File: config.mk
export PLATFORM = ihp-sg13g2
export DESIGN_NAME = led_scan_mux
export DESIGN_NICKNAME = d
export VERILOG_FILES = /design/src/rtl/led_scan_mux.sv
export SDC_FILE = /design/constraint.sdc
export NUM_CORES = 1
export LEC_CHECK = 0
export ABC_AREA = 1
export BUFFER_PORTS_ARGS = -buffer_cell sg13g2_buf_2
export CAP_MARGIN = 20
export CELL_PAD_IN_SITES_DETAIL_PLACEMENT = 1
export CELL_PAD_IN_SITES_GLOBAL_PLACEMENT = 1
export CORE_UTILIZATION = 40
export CTS_CLUSTER_DIAMETER = 80
export DETAILED_ROUTE_END_ITERATION = 10
export PLACE_DENSITY = 0.79
export SLEW_MARGIN = 20
export SYNTH_ARGS = -nofsm -noshare
export SYNTH_HDL_FRONTEND = slang
export SYNTH_SLANG_ARGS = --single-unit
export TNS_END_PERCENT = 1
File: constraint.sdc
create_clock -name CLK -period 1.35 [get_ports CLK]
set_clock_uncertainty 0.15 [all_clocks]
set_input_delay 0.27 -clock CLK [delete_from_list [all_inputs] [get_ports CLK]]
set_output_delay 0.27 -clock CLK [all_outputs]
set_load 0.005 [all_outputs]
File: src/rtl/led_scan_mux.sv
// led_scan_mux: 4-digit multiplexed LED scanner with inter-digit blanking and per-frame snapshot.
// Optional LED_SCAN_BRIGHTNESS_EN adds a Bright[2:0] duty control.
module led_scan_mux #(
  parameter int SCAN_DIV     = 1000,
  parameter int BLANK_CYCLES = 16
) (
  input  logic       CLK,
  input  logic       Reset,
  input  logic       En,
`ifdef LED_SCAN_BRIGHTNESS_EN
  input  logic [2:0] Bright,
`endif
  input  logic [0:7] LED1,
  input  logic [0:7] LED2,
  input  logic [0:7] LED3,
  input  logic [0:7] LED4,
  output logic [3:0] AN,
  output logic [0:7] SEG,
  output logic       FrameTick
);

  localparam int MAXV =
    (SCAN_DIV > BLANK_CYCLES) ? SCAN_DIV : BLANK_CYCLES;
  localparam int CW = (MAXV > 2) ? $clog2(MAXV) : 1;

  localparam logic [CW-1:0] BLAST = CW'(BLANK_CYCLES - 1);
  localparam logic [CW-1:0] SLAST = CW'(SCAN_DIV - 1);

  typedef enum logic {
    BLANK,
    SHOW
  } st_t;

  st_t           st, nst;
  logic [1:0]    idx, nidx;
  logic [CW-1:0] cnt, ncnt;
  logic [0:7]    snap  [4];
  logic [0:7]    nsnap [4];
  logic          lit;
  logic [3:0]    an_n;
  logic [0:7]    seg_n;
  logic          ft_n;

`ifdef LED_SCAN_BRIGHTNESS_EN
  logic [2:0]  br, nbr;
  logic [31:0] thr;
`endif

  // Next-state, including the once-per-frame snapshot
  always_comb begin
    nst   = st;
    nidx  = idx;
    ncnt  = cnt;
    nsnap = snap;
`ifdef LED_SCAN_BRIGHTNESS_EN
    nbr   = br;
`endif
    if (!En) begin
      nst  = BLANK;
      nidx = 2'd0;
      ncnt = '0;
    end else begin
      if (st == BLANK && idx == 2'd0 && cnt == '0) begin
        nsnap[0] = LED4;
        nsnap[1] = LED3;
        nsnap[2] = LED2;
        nsnap[3] = LED1;
`ifdef LED_SCAN_BRIGHTNESS_EN
        nbr      = Bright;
`endif
      end
      unique case (st)
        BLANK: begin
          if (cnt == BLAST) begin
            nst  = SHOW;
            ncnt = '0;
          end else begin
            ncnt = cnt + 1'b1;
          end
        end
        SHOW: begin
          if (cnt == SLAST) begin
            nst  = BLANK;
            ncnt = '0;
            nidx = idx + 2'd1;
          end else begin
            ncnt = cnt + 1'b1;
          end
        end
        default: begin
          nst  = BLANK;
          ncnt = '0;
        end
      endcase
    end
  end

  // Outputs are decoded from next state so they align with it
  always_comb begin
`ifdef LED_SCAN_BRIGHTNESS_EN
    thr = ((32'(nbr) + 32'd1) * 32'(SCAN_DIV)) >> 3;
    lit = (32'(ncnt) < thr);
`else
    lit = 1'b1;
`endif
    an_n  = 4'b1111;
    seg_n = 8'hFF;
    ft_n  = 1'b0;
    if (nst == SHOW) begin
      if (lit) begin
        an_n[nidx] = 1'b0;
        seg_n      = nsnap[nidx];
      end
      ft_n = (nidx == 2'd3) && (ncnt == SLAST);
    end
  end

  always_ff @(posedge CLK) begin
    if (!Reset) begin
      st        <= BLANK;
      idx       <= 2'd0;
      cnt       <= '0;
      AN        <= 4'b1111;
      SEG       <= 8'hFF;
      FrameTick <= 1'b0;
      for (int i = 0; i < 4; i++) snap[i] <= 8'hFF;
`ifdef LED_SCAN_BRIGHTNESS_EN
      br        <= 3'd7;
`endif
    end else begin
      st        <= nst;
      idx       <= nidx;
      cnt       <= ncnt;
      AN        <= an_n;
      SEG       <= seg_n;
      FrameTick <= ft_n;
      for (int i = 0; i < 4; i++) snap[i] <= nsnap[i];
`ifdef LED_SCAN_BRIGHTNESS_EN
      br        <= nbr;
`endif
    end
  end

endmodule

== Word level (Yosys, flattened, before mapping) ==
Index checks and enable logic that the tools add are counted.

* Muxes and demuxes: 18
* Div/mod/pow operators: 0
* $lt $le $gt $ge: 3
* Shift-type cells: 0
* Reduce and logical (&&, ||, !) cells: 7
* Equal/unequal tests: 4
* $add $sub $neg: 2
* Bitwise gates (word level): 3
* Multiply operators: 0

{| class="wikitable"
|+ Operators with widths
! cell !! count
|-
| 32-bit two-way mux || 2
|-
| 10-bit two-way mux || 3
|-
| 10-bit equality test, second input constant || 2
|-
| 10-bit one-hot mux with 2 select lines || 1
|-
| 8-bit binary-select mux with 2-bit select || 1
|-
| 8-bit two-way mux || 2
|-
| 10-bit by 1-bit adder with 10-bit output, second input constant || 1
|-
| 10-bit by 4-bit equality test with 1-bit output, second input constant || 1
|-
| 10-bit zero test || 1
|-
| 2-bit two-way mux || 3
|-
| 1-bit logical AND || 4
|-
| 1-bit two-way mux || 4
|-
| 4-bit inverter || 1
|-
| 3-bit >= comparator, second input constant || 1
|-
| 2-bit by 3-bit less-than comparator with 1-bit output, second input constant || 1
|-
| 2-bit inverter with 3-bit output || 1
|-
| 2-bit by 1-bit adder with 2-bit output, second input constant || 1
|-
| 1-bit demux with 2-bit select || 1
|-
| 2-bit equality test, second input constant || 1
|-
| 2-bit by 1-bit >= comparator with 1-bit output, second input constant || 1
|-
| 2-bit zero test || 1
|-
| 1-bit one-hot mux with 2 select lines || 1
|-
| 2-bit AND reduction || 1
|-
| 1-bit inverter || 1
|}

* Flip-flop bits (word level): 58
* Output and inout bits: 13
* Latch bits: 0
* ROM bits: 0
* Logic and storage cells: 47
* Memories: 0
* Input bits: 35
* Bits in writable memories: 0

== Depth between registers and ports, before layout ==
Gate-level depths: netlist of run 1.

* Word-level depth: 9
* Mapped depth: 12
* Mapped depth without buffers: 12

== Worst setup path before layout of run 1 ==
No wires, ideal clock.

* Kind: register to register
* Start: register idx[1]
* End: register SEG[0] (netlist bit)
* Period minus slack after synthesis: 1.321 ns
* Setup time: 0.116 ns
* Slack: 0.029 ns
* Data arrival time: 1.056 ns
* Cell stages (with the launch flop): 13
* Data required time: 1.084 ns
* Buffers on the path: 3
* Cell sequence: dfrbpq_1 > buf_16 > inv_8 > nand3_1 > nor2_2 > nand2_2 > buf_8 > buf_8 > nor2b_2 > a21oi_2 > nor2_1 > nor2_1 > nand2_1

* Cells in the longest elaborated chain, start to end: 8
* Elaborated cells between the ends (all ways): 13
* Classes of those cells: 1 x add/sub; 8 x mux; 1 x bitwise; 3 x reduce/logical

{| class="wikitable"
|+ RTL lines
! element !! RTL line !! text
|-
| start, declared || 35 || <nowiki>logic [1:0] idx, nidx;</nowiki>
|-
| start signal, assigned || 132 || <nowiki>idx <= nidx;</nowiki>
|-
| 2-bit by 1-bit adder with 2-bit output or 2-bit zero test (tied branches) || 85, 63 ||
|-
| 2-bit two-way mux or 1-bit logical AND (tied branches) || 82, 63 ||
|-
| 2-bit two-way mux or 1-bit logical AND (tied branches) || 72, 63 ||
|-
| 2-bit two-way mux or 32-bit two-way mux (tied branches) || 58, 63 ||
|-
| 2-bit inverter with 3-bit output (not written as such) or 32-bit two-way mux (tied branches) || 112, 58 ||
|-
| 8-bit binary-select mux with 2-bit select * || 112 || <nowiki>seg_n = nsnap[nidx];</nowiki>
|-
| 8-bit two-way mux (not written as such) * (2 in series) || 112 ||
|-
| end signal, assigned || 135 || <nowiki>SEG <= seg_n;</nowiki>
|-
| end, declared || 18 || <nowiki>output logic [0:7] SEG,</nowiki>
|}

Every way passes the cells marked *; elsewhere a longest branch is shown, timed or not. The select of a mux whose other input is x is not followed.
A chain may end at the register's enable or synchronous reset.

== Final worst setup path of run 1 ==
* Start: register cnt[1]
* End: register SEG[2] (netlist bit)

* Cells in the longest elaborated chain, start to end: 8
* Elaborated cells between the ends (all ways): 18
* Classes of those cells: 2 x eq/ne; 12 x mux; 1 x bitwise; 3 x reduce/logical

{| class="wikitable"
|+ RTL lines
! element !! RTL line !! text
|-
| start, declared || 36 || <nowiki>logic [CW-1:0] cnt, ncnt;</nowiki>
|-
| start signal, assigned || 133 || <nowiki>cnt <= ncnt;</nowiki>
|-
| 10-bit equality test || 82 || <nowiki>if (cnt == SLAST) begin</nowiki>
|-
| 2-bit two-way mux || 82 ||
|-
| 2-bit two-way mux || 72 || <nowiki>unique case (st)</nowiki>
|-
| 2-bit two-way mux || 58 || <nowiki>if (!En) begin</nowiki>
|-
| 2-bit inverter with 3-bit output (not written as such) || 112 ||
|-
| 8-bit binary-select mux with 2-bit select || 112 ||
|-
| 8-bit two-way mux (not written as such) (2 in series) || 112 ||
|}

Parallel ways exist; a longest one is shown, timed or not. The select of a mux whose other input is x is not followed.

==> impl_metrics.csv, run 1 <==
group,metric,value,unit
outcome,status,"finished, violations left",
outcome,violations,"max-fanout violations, negative setup slack",
power,p_int,0.00342,W
timing,worstMarginPinSlew,0.238,ns
timing,rsz0062_at_grt,"true",
place,dp_cells,531,
finish,area_delta_synth_final,45.7,%
setup_path,crit_chain,"nand2_2 -> nor2_2 -> nand2_2 -> nor3_2 -> buf_2 -> nand3_1 -> nand3_1 -> buf_2 -> nand2_2 -> buf_4 -> nor2_1 -> nor2_1 -> nand2_1",
synth,syn-instance-count,339,
synth,ys_warn_count,1,
timing,setup_viol,39,
timing,drv_fanout,1,
worst_hold_path,hold_path_end,"st",
place,place_area,6990,um2
finish,antenna_cells,0,
setup_path,r2r_setup_slack,-0.20,ns
setup_path,worst-path-buf-inv,3,
clock_tree,clk_path_buf_depth,2,
synth,synth_seq_area_share,50.5,%
global_routing,grtUsageTotal,8.18,%
timing,worst_hold_slack,0.0474,ns
power,clockPowerShare,34.3,%
power,cellPowerDensity,514,nW/um2
clock_tree,clk_latency,0.33,ns
global_routing,use_metal3,10.6,%
finish,layout_common_cells,"buf_1, buf_2, tiehi, dfrbpq_1, nand2_1",
finish,fillCellCount,944,
power,power_switching,0.000794,W
drt,via_count,3039,
setup_path,endpoint_kind,"flip-flop",
synth,ys.flop_type,"dfrbpq_1",
die,fp.dieW,154,um
drt,wl_per_cell,26.5,um
global_routing,top_usage_layer,"Metal2",
drt,via_per_inst,5.33,
synth,syn_avg_cell_area,16.6,um2
power,swShare,18.8,%
setup_path,critPathKind,"reg2reg",
setup_path,crit_path_max_fanout,4,
timing,setup_ws,-0.202,ns
power,power_frac_seq,54.9,%
clock_tree,cts_sinks,58,
global_routing,antenna_found_initial,0,
die,dieArea,23600,um2
global_routing,grtUsagemetal2,23.5,%
setup_path,crit_top_cell,"nand2_2",
die,core_area,13800,um2
global_routing,metal4_usage,0.272,%
clock_tree,htreeDepth,4,
timing,relSlewSlack,90.5,%
timing,min_period,1.55,ns
die,tapCellCount,0,
timing,drv_slew,0,
global_routing,grt_max_degree,17,
setup_path,r2r-end,"SEG[2]",
timing,fmax,644,MHz
synth,synth_area_leaders,"dfrbpq_1, nand2_1, a21oi_2",
setup_path,slowest_delay,0.19,ns
worst_hold_path,hold_depth,3,
power,vdd_drop_max,18.4,mV
timing,final-hold-violation-count,0,
clock_tree,cts-root-buf,"buf_4",
place,place_ws,-0.334,ns
place,hpwl,9.63,mm
synth,ys_ff_latch,58,
setup_path,cp_slowest_cell,"dfrbpq_2",
place,gp_congestion,0.474,
setup_path,worstSetupPathDepth,13,
timing,post-route-period-util,115,%
setup_path,cp-start-kind,"flip-flop",
power,combinationalPowerShare,10.8,%
setup_path,r2r.worst_path.cells,13,
die,row_count,31,
power,finalPower,0.00422,W
synth,synth.distinct_cells,29,
global_routing,grt_pass1_vias,3098,
finish,nets,601,
drt,first_pass_iters,4,
clock_tree,cts_tree,"built",
drt,drt_iter0_markers,178,
finish,drive_above_1_share,42.3,%
synth,synth_top_area_cell,"dfrbpq_1",
drt,route.detailed.drc,0,
drt,finalWirelength,15.1,mm
run,max_cap_viol_count,0,
place,port_buffers,47,
worst_hold_path,min_path_type,"in2reg",
finish,fin_area,8200,um2
die,ios,48,
drt,ant_nets,0,
finish,layout_commonest_cell,"buf_1",
global_routing,grt_first_pass_wirelength,21.2,mm
setup_path,reg2reg_from,"cnt[1]",
clock_tree,ctsHoldBuffers,0,
finish,final_cells,570,
setup_path,cp.arrival,1.61,ns
worst_hold_path,min-delay-start,"Reset",
clock_tree,cts_buffers,17,
global_routing,gr-total-overflow,0,
synth,synth_top_area_share,50.5,%
die,start_util,40.7,%
power,p_leak,349,nW
setup_path,crit_family,"simple AND/OR/NAND/NOR gates",
clock_tree,cts.clk_slew.worst_paths,0.03,ns
synth,synth_area,5630,um2
setup_path,cp_data_required_time,1.41,ns
die,die_y,154,um
[timing repair]
action / 4_1_cts / 5_1_grt
gates resized for setup: 74 / 44
pin swaps: 40 / 27
setup endpoints to repair: 42 / 51
cloned: 0 / 0
setup buffers: 10 / 8
endpoints found under the hold margin: 0 / 0
[registers in the layout, summed over array words and instances, names as in the netlist]
name       count
cnt           10
AN             4
SEG            8
snap          32
FrameTick      1
st             1
idx            2
[per-stage QoR]
| stage | TNS (ns) | utilization, % |
|---|---|---|
| final | -3.06 | 59.3 |
| after global routing | -8.08 | 59.3 |
| after CTS | -1.63 | 57.5 |
| after detailed placement | -4.72 | 50.5 |
| after global placement | -0.961 | 50.4 |
| after floorplan | 0 | - |
[cell usage after synthesis (all sizes together), types with 2 or more instances]
cell type	instances
a21oi	26
buf	15
dfrbpq	58
inv	17
nand2	79
nand3	34
nand3b	2
nand4	3
nor2	53
nor2b	26
nor3	19
xnor2	2
[cell families after synthesis]
family                    Yosys count  synth area share [%]
AOI/OAI and AO/OA                  27                  6.77
xor gates and xnor gates            2                 0.516
buffers and inverters              32                  8.41
DFF                                58                  50.5
other                               1                 0.129
and+or+nand+nor                   219                  33.7
[layer usage]
layer	wire, um	part of all wire [%]
Metal2	8900	59
Metal3	5380	36
Metal4	811	5.4
Metal5	22	0.15
[power groups by stage]
stage	Combinational, W	Sequential (W)	Clock (W)
floorplan	0.000227	0.00232	0
global placement	0.000327	0.00233	0
detailed placement	0.000339	0.00233	0
CTS	0.000416	0.00231	0.00146
global route	0.000499	0.00232	0.00157
finish	0.000456	0.00232	0.00145
[layout make-up]
type	count	area [um2]	share of cell area, %
inverter	17	140	1.70
clock inverter	6	32.7	0.398
tie	58	421	5.13
timing repair buffer	166	1800	21.9
sequential	58	2850	34.8
clock buffer	17	392	4.78
multi-input combinational	248	2570	31.3
[tightest hold or removal path: cells and delay by family]
family                 cells  cell delay [ns]
AO/OA/AOI/OAI              1             0.06
buffers and inverters      1             0.07
AND/OR/NAND/NOR            1             0.09
[worst max path at each step]
| stage | start | end | slack (ns) |
|---|---|---|---|
| final | cnt[1] | SEG[2] | -0.20 |
| after global routing | cnt[0] | SEG[2] | -0.33 |
| after CTS | cnt[7] | SEG[2] | -0.11 |
| after detailed placement | cnt[7] | SEG[2] | -0.33 |
| after global placement | En | SEG[5] | -0.14 |
| after floorplan | idx[1] | SEG[0] | 0.03 |
(Power assumes the default switching activity.)
==> run 2: changes to the inputs <==
- CELL_PAD_IN_SITES_DETAIL_PLACEMENT: 1 -> default
- CELL_PAD_IN_SITES_GLOBAL_PLACEMENT: 1 -> default
- PLACE_DENSITY: 0.79 -> 0.66
==> run 2 against run 1 <==
  * The run still ends with max-fanout violations, negative setup slack unresolved
  * Final cell count is 1.2% higher
  * Cell area is 1.6% lower
  * Critical path depth is 3 lower
  * First-iteration DRC count is 4.5% lower
  * Clock power hardly changed
  * Highest routed layer is now Metal4
  * Critical path type unchanged
  * Count of clock-buffer cells in the layout stayed put
  * Global-route usage is 1.2 points lower
  * Critical endpoint is now FrameTick
  * Non-clock buffer count is 7 higher
  * Register-to-register slack better by 0.08 ns
  * Combinational power is 6.4% lower
==> impl_metrics.csv, run 2 (same netlist as run 1, synthesis figures left out) <==
group,metric,value,unit
setup_path,crit_chain,"inv_4 -> buf_8 -> nand4_1 -> nor2_2 -> buf_1 -> nand2_2 -> a21oi_2 -> buf_2 -> nand3_1 -> nor3_2",
setup_path,cp-start-kind,"flip-flop",
die,row_count,31,
global_routing,antenna_found_initial,0,
timing,worstMarginPinSlew,0.191,ns
global_routing,grt_pass1_vias,2911,
timing,drv_fanout,1,
setup_path,slowest_delay,0.19,ns
timing,setup_viol,29,
place,hpwl,8.63,mm
clock_tree,clk_latency,0.33,ns
die,tapCellCount,0,
timing,tns,-1.89,ns
die,dieArea,23600,um2
outcome,status,"finished, violations left",
timing,final-hold-violation-count,0,
finish,antenna_cells,0,
global_routing,gr-total-overflow,0,
timing,drv_slew,0,
global_routing,grtUsageTotal,6.98,%
clock_tree,cts_sinks,58,
run,max_cap_viol_count,0,
clock_tree,cts.clk_slew.worst_paths,0.03,ns
clock_tree,cts_tree,"built",
drt,finalWirelength,11.5,mm
drt,first_pass_iters,4,
timing,relSlewSlack,92.4,%
setup_path,cp.arrival,1.53,ns
setup_path,crit_path_max_fanout,4,
timing,fmax,678,MHz
finish,largest-register,"snap",
finish,layout_commonest_cell,"buf_1",
power,cellPowerDensity,517,nW/um2
die,die_y,154,um
power,p_leak,413,nW
clock_tree,cts_buffers,17,
finish,reg_top3,"snap x32, cnt x10, SEG x8",
setup_path,critPathKind,"reg2reg",
place,gp_congestion,0.483,
drt,via_count,2840,
setup_path,cp_slowest_cell,"dfrbpq_2",
drt,ant_nets,0,
drt,route.detailed.drc,0,
die,fp.dieW,154,um
die,start_util,40.7,%
worst_hold_path,min_path_type,"in2reg",
global_routing,grt_first_pass_wirelength,18.1,mm
timing,min_period,1.48,ns
power,finalPower,0.00417,W
setup_path,cp_data_required_time,1.40,ns
timing,setup_ws,-0.126,ns
drt,wl_per_cell,19.9,um
finish,layout_common_cells,"buf_1, buf_2, tiehi, nand2_1, dfrbpq_1",
finish,area_delta_synth_final,43.4,%
setup_path,crit_family,"simple AND/OR/NAND/NOR gates",
finish,largest_reg_flops,32,
drt,drt_iter0_markers,170,
finish,fillCellCount,756,
timing,post-route-period-util,109,%
outcome,violations,"max-fanout violations, negative setup slack",
place,place_ws,-0.137,ns
clock_tree,htreeDepth,4,
power,vdd_drop_max,24.3,mV
die,core_area,13800,um2
drt,via_per_inst,4.92,
finish,nets,608,
clock_tree,ctsHoldBuffers,0,
timing,rsz0062_at_grt,"true",
die,ios,48,
global_routing,grt_max_degree,17,
setup_path,endpoint_kind,"flip-flop",
finish,fin_util,58.3,%
clock_tree,cts-root-buf,"buf_4",
place,port_buffers,47,
setup_path,worst-path-buf-inv,4,
finish,drive_above_1_share,36.9,%
clock_tree,clk_path_buf_depth,2,
[run 2: final cells by class]
class	instances	area, um2	share of cell area, %
clock inverters	6	32.7	0.405
flip-flops and latches	58	2850	35.4
clock buffers	17	392	4.86
tie cells	58	421	5.22
inverters	17	131	1.62
multi-input cells	248	2500	31.0
repair buffers	173	1740	21.6
[run 2: metal layers]
metal / vias up / GRT usage [%] / wire length, um
Metal2: 1223 / 19.3 / 6660
Metal3: 61 / 9.64 / 4360
Metal1: 1556 / - / -
Metal4: 0 / 0.156 / 461
Metal5: - / 0 / 0
[run 2: per-stage QoR]
stage          hold WS [ns]  std cells  cell area, um2
6_report             0.0124        577            8070
4_1_cts             0.00324        576            7900
3_5_place_dp          0.154        543            7090
5_1_grt             0.00970        577            8070
3_3_place_gp          0.149        543            7090
2_1_floorplan         0.121        396            6040
[run 2: path summary, 6_finish.rpt]
| kind | startpoint | end | slack, ns | cells after the start |
|---|---|---|---|---|
| max | cnt[4] | FrameTick | -0.13 | 10 |
| min | LED3[0] | snap[23] | 0.01 | 3 |
| max reg2reg | cnt[4] | FrameTick | -0.13 | 10 |
| min reg2reg | snap[3] | snap[3] | 0.17 | 2 |
[run 2: power by group]
part	total, W	switching [W]	internal [W]
registers	0.00231	0.0000219	0.00229
clock network	0.00143	0.000529	0.000905
logic	0.000427	0.000203	0.000224
[run 2: worst min-delay path, delay by kind of cell]
family / cells / cell delay [ns]
buffers and inverters: 1 / 0.06
and+or+nand+nor: 2 / 0.12
[run 2: repair_timing]
| action | 4_1_cts | 5_1_grt |
|---|---|---|
| gates resized for setup | 55 | 28 |
| pin swaps | 38 | 20 |
| endpoints found under the hold margin | 0 | 0 |
| setup buffers | 10 | 1 |
| endpoints found under the setup margin | 25 | 43 |
==> run 3: changes to the inputs <==
- CORE_ASPECT_RATIO: default -> 0.75
- SETUP_SLACK_MARGIN: default -> 0.05
==> run 3 against run 2 <==
  * The run still ends with max-fanout violations, negative setup slack unresolved
  * Hold slack improved by 0.013 ns
  * Global-route usage down 0.41 points
  * Non-clock buffer count decreased by 11
  * Via count shrank 4.0%
  * Sequential share of layout area grew 1.2 points
  * Fmax is 1.9% higher
  * Cell area fell by 3.0%
  * Register-to-register slack improved by 0.03 ns
  * Critical path type unchanged
==> impl_metrics.csv, run 3 (same netlist as run 1, synthesis figures left out) <==
group,metric,value,unit
timing,drv_fanout,1,
timing,relSlewSlack,92.3,%
setup_path,worst-path-buf-inv,4,
die,row_count,26,
drt,dr_wl_metal4,68,um
timing,setup_viol,15,
drt,wl_metal2,5.80,mm
timing,setup_ws,-0.0979,ns
clock_tree,cts_buffers,17,
timing,tns,-0.805,ns
power,p_leak,393,nW
die,ios,48,
worst_hold_path,min_path_type,"in2reg",
drt,wl_per_cell,18.9,um
setup_path,crit_family,"simple AND/OR/NAND/NOR gates",
timing,fmax,691,MHz
timing,final-hold-violation-count,0,
finish,largest-register,"snap",
timing,min_period,1.45,ns
finish,nets,597,
outcome,violations,"max-fanout violations, negative setup slack",
die,dieArea,23700,um2
clock_tree,ctsHoldBuffers,0,
drt,wl_metal3,5.00,mm
global_routing,grt_pass1_vias,2951,
finish,area_delta_synth_final,39.0,%
setup_path,endpoint_kind,"flip-flop",
global_routing,grt_first_pass_wirelength,17.6,mm
drt,route.detailed.drc,0,
clock_tree,cts_tree,"built",
drt,first_pass_iters,4,
setup_path,critPathKind,"reg2reg",
global_routing,grt_max_degree,17,
clock_tree,clk_latency,0.34,ns
outcome,status,"finished, violations left",
place,port_buffers,47,
die,die_y,138,um
clock_tree,cts_sinks,58,
die,tapCellCount,0,
power,cellPowerDensity,536,nW/um2
clock_tree,htreeDepth,4,
timing,worstMarginPinSlew,0.194,ns
drt,via_per_inst,4.74,
setup_path,cp_slowest_cell,"dfrbpq_2",
finish,reg_top3,"snap x32, cnt x10, SEG x8",
finish,multiInputGateArea,2450,um2
global_routing,gr-total-overflow,0,
drt,drt_iter0_markers,146,
place,gp_congestion,0.483,
timing,post-route-period-util,107,%
setup_path,slowest_delay,0.19,ns
setup_path,cp.arrival,1.52,ns
timing,drv_slew,0,
setup_path,cp-start-kind,"flip-flop",
finish,drive_above_1_share,35.0,%
setup_path,cp_data_required_time,1.42,ns
clock_tree,cts.clk_slew.worst_paths,0.03,ns
timing,rsz0062_at_grt,"true",
drt,finalWirelength,10.9,mm
global_routing,grtUsageTotal,6.57,%
setup_path,crit_path_max_fanout,4,
drt,via_count,2725,
finish,ff_latch_area,2860,um2
power,finalPower,0.00419,W
die,core_area,13400,um2
die,fp.dieW,172,um
setup_path,crit_top_cell,"buf_1",
power,vdd_drop_max,8.74,mV
finish,fillCellCount,770,
drt,ant_nets,0,
die,start_util,42.0,%
global_routing,antenna_found_initial,0,
clock_tree,clk_path_buf_depth,2,
finish,layout_common_cells,"buf_1, nand2_1, buf_2, tiehi, dfrbpq_1",
clock_tree,cts-root-buf,"buf_4",
place,hpwl,8.67,mm
finish,antenna_cells,0,
run,max_cap_viol_count,0,
setup_path,crit_chain,"buf_1 -> inv_2 -> nand3b_1 -> nor2_2 -> nand2_2 -> buf_1 -> buf_2 -> nor2b_1 -> a21oi_2 -> nor3_2 -> nor2_1 -> nand2_1",
finish,layout_commonest_cell,"buf_1",
finish,largest_reg_flops,32,
## run 3: changes by cell type in the layout (fill, tap and decap cells not counted), sizes merged
| cell | change |
|---|---|
| buf | -2 |
## run 3: final timing paths
path | startpoint | to | slack [ns] | cells past startpoint
setup reg to reg | cnt[6] | SEG[3] | -0.1 | 12
setup / recovery | cnt[6] | SEG[3] | -0.1 | 12
hold reg to reg | snap[2] | snap[2] | 0.17 | 2
hold / removal | LED1[5] | snap[2] | 0.03 | 3
## run 3: cell type report
cell class,instances,share of cell area (%)
flip-flops and latches,58,36.5
multi-input cells,248,31.3
repair buffers,162,18.8
clock buffers,26,5.84
tie cells,58,5.38
inverters,17,1.74
clock inverters,6,0.417
## run 3: metrics by stage
step	utilization, %	cell area (um2)	setup slack, ns	hold WS (ns)	std cells
floorplan	-	6120	0.0482	0.104	396
finish	58.4	7830	-0.0979	0.0251	575
global placement	52.7	7060	-0.173	0.152	535
CTS	57.2	7660	-0.116	0.0178	568
detailed placement	52.7	7060	-0.202	0.171	535
global route	58.4	7830	-0.201	0.0243	575
## run 3: metal layers
layer,part of all wire (%),vias up,global-route usage (%)
Metal5,0,-,0
Metal4,0.63,0,0
Metal3,46,16,11.2
Metal2,53,1164,15.4
Metal1,-,1545,-
## run 3: what timing repair did
action                                  4_1_cts  5_1_grt
endpoints found under the setup margin       37       51
setup buffers                                 2        7
pin swaps                                    13       19
gates resized for setup                      27       26
## run 3: worst min-delay path, stage by stage
cell     delay (ns)
buf_2          0.06
nand3_1        0.06
nand3_1        0.08
## run 3: where the power goes
group / internal (W) / total [W] / switching, W
sequential: 0.00229 / 0.00231 / 0.0000212
clock: 0.000980 / 0.00153 / 0.000547
combinational: 0.000172 / 0.000354 / 0.000182
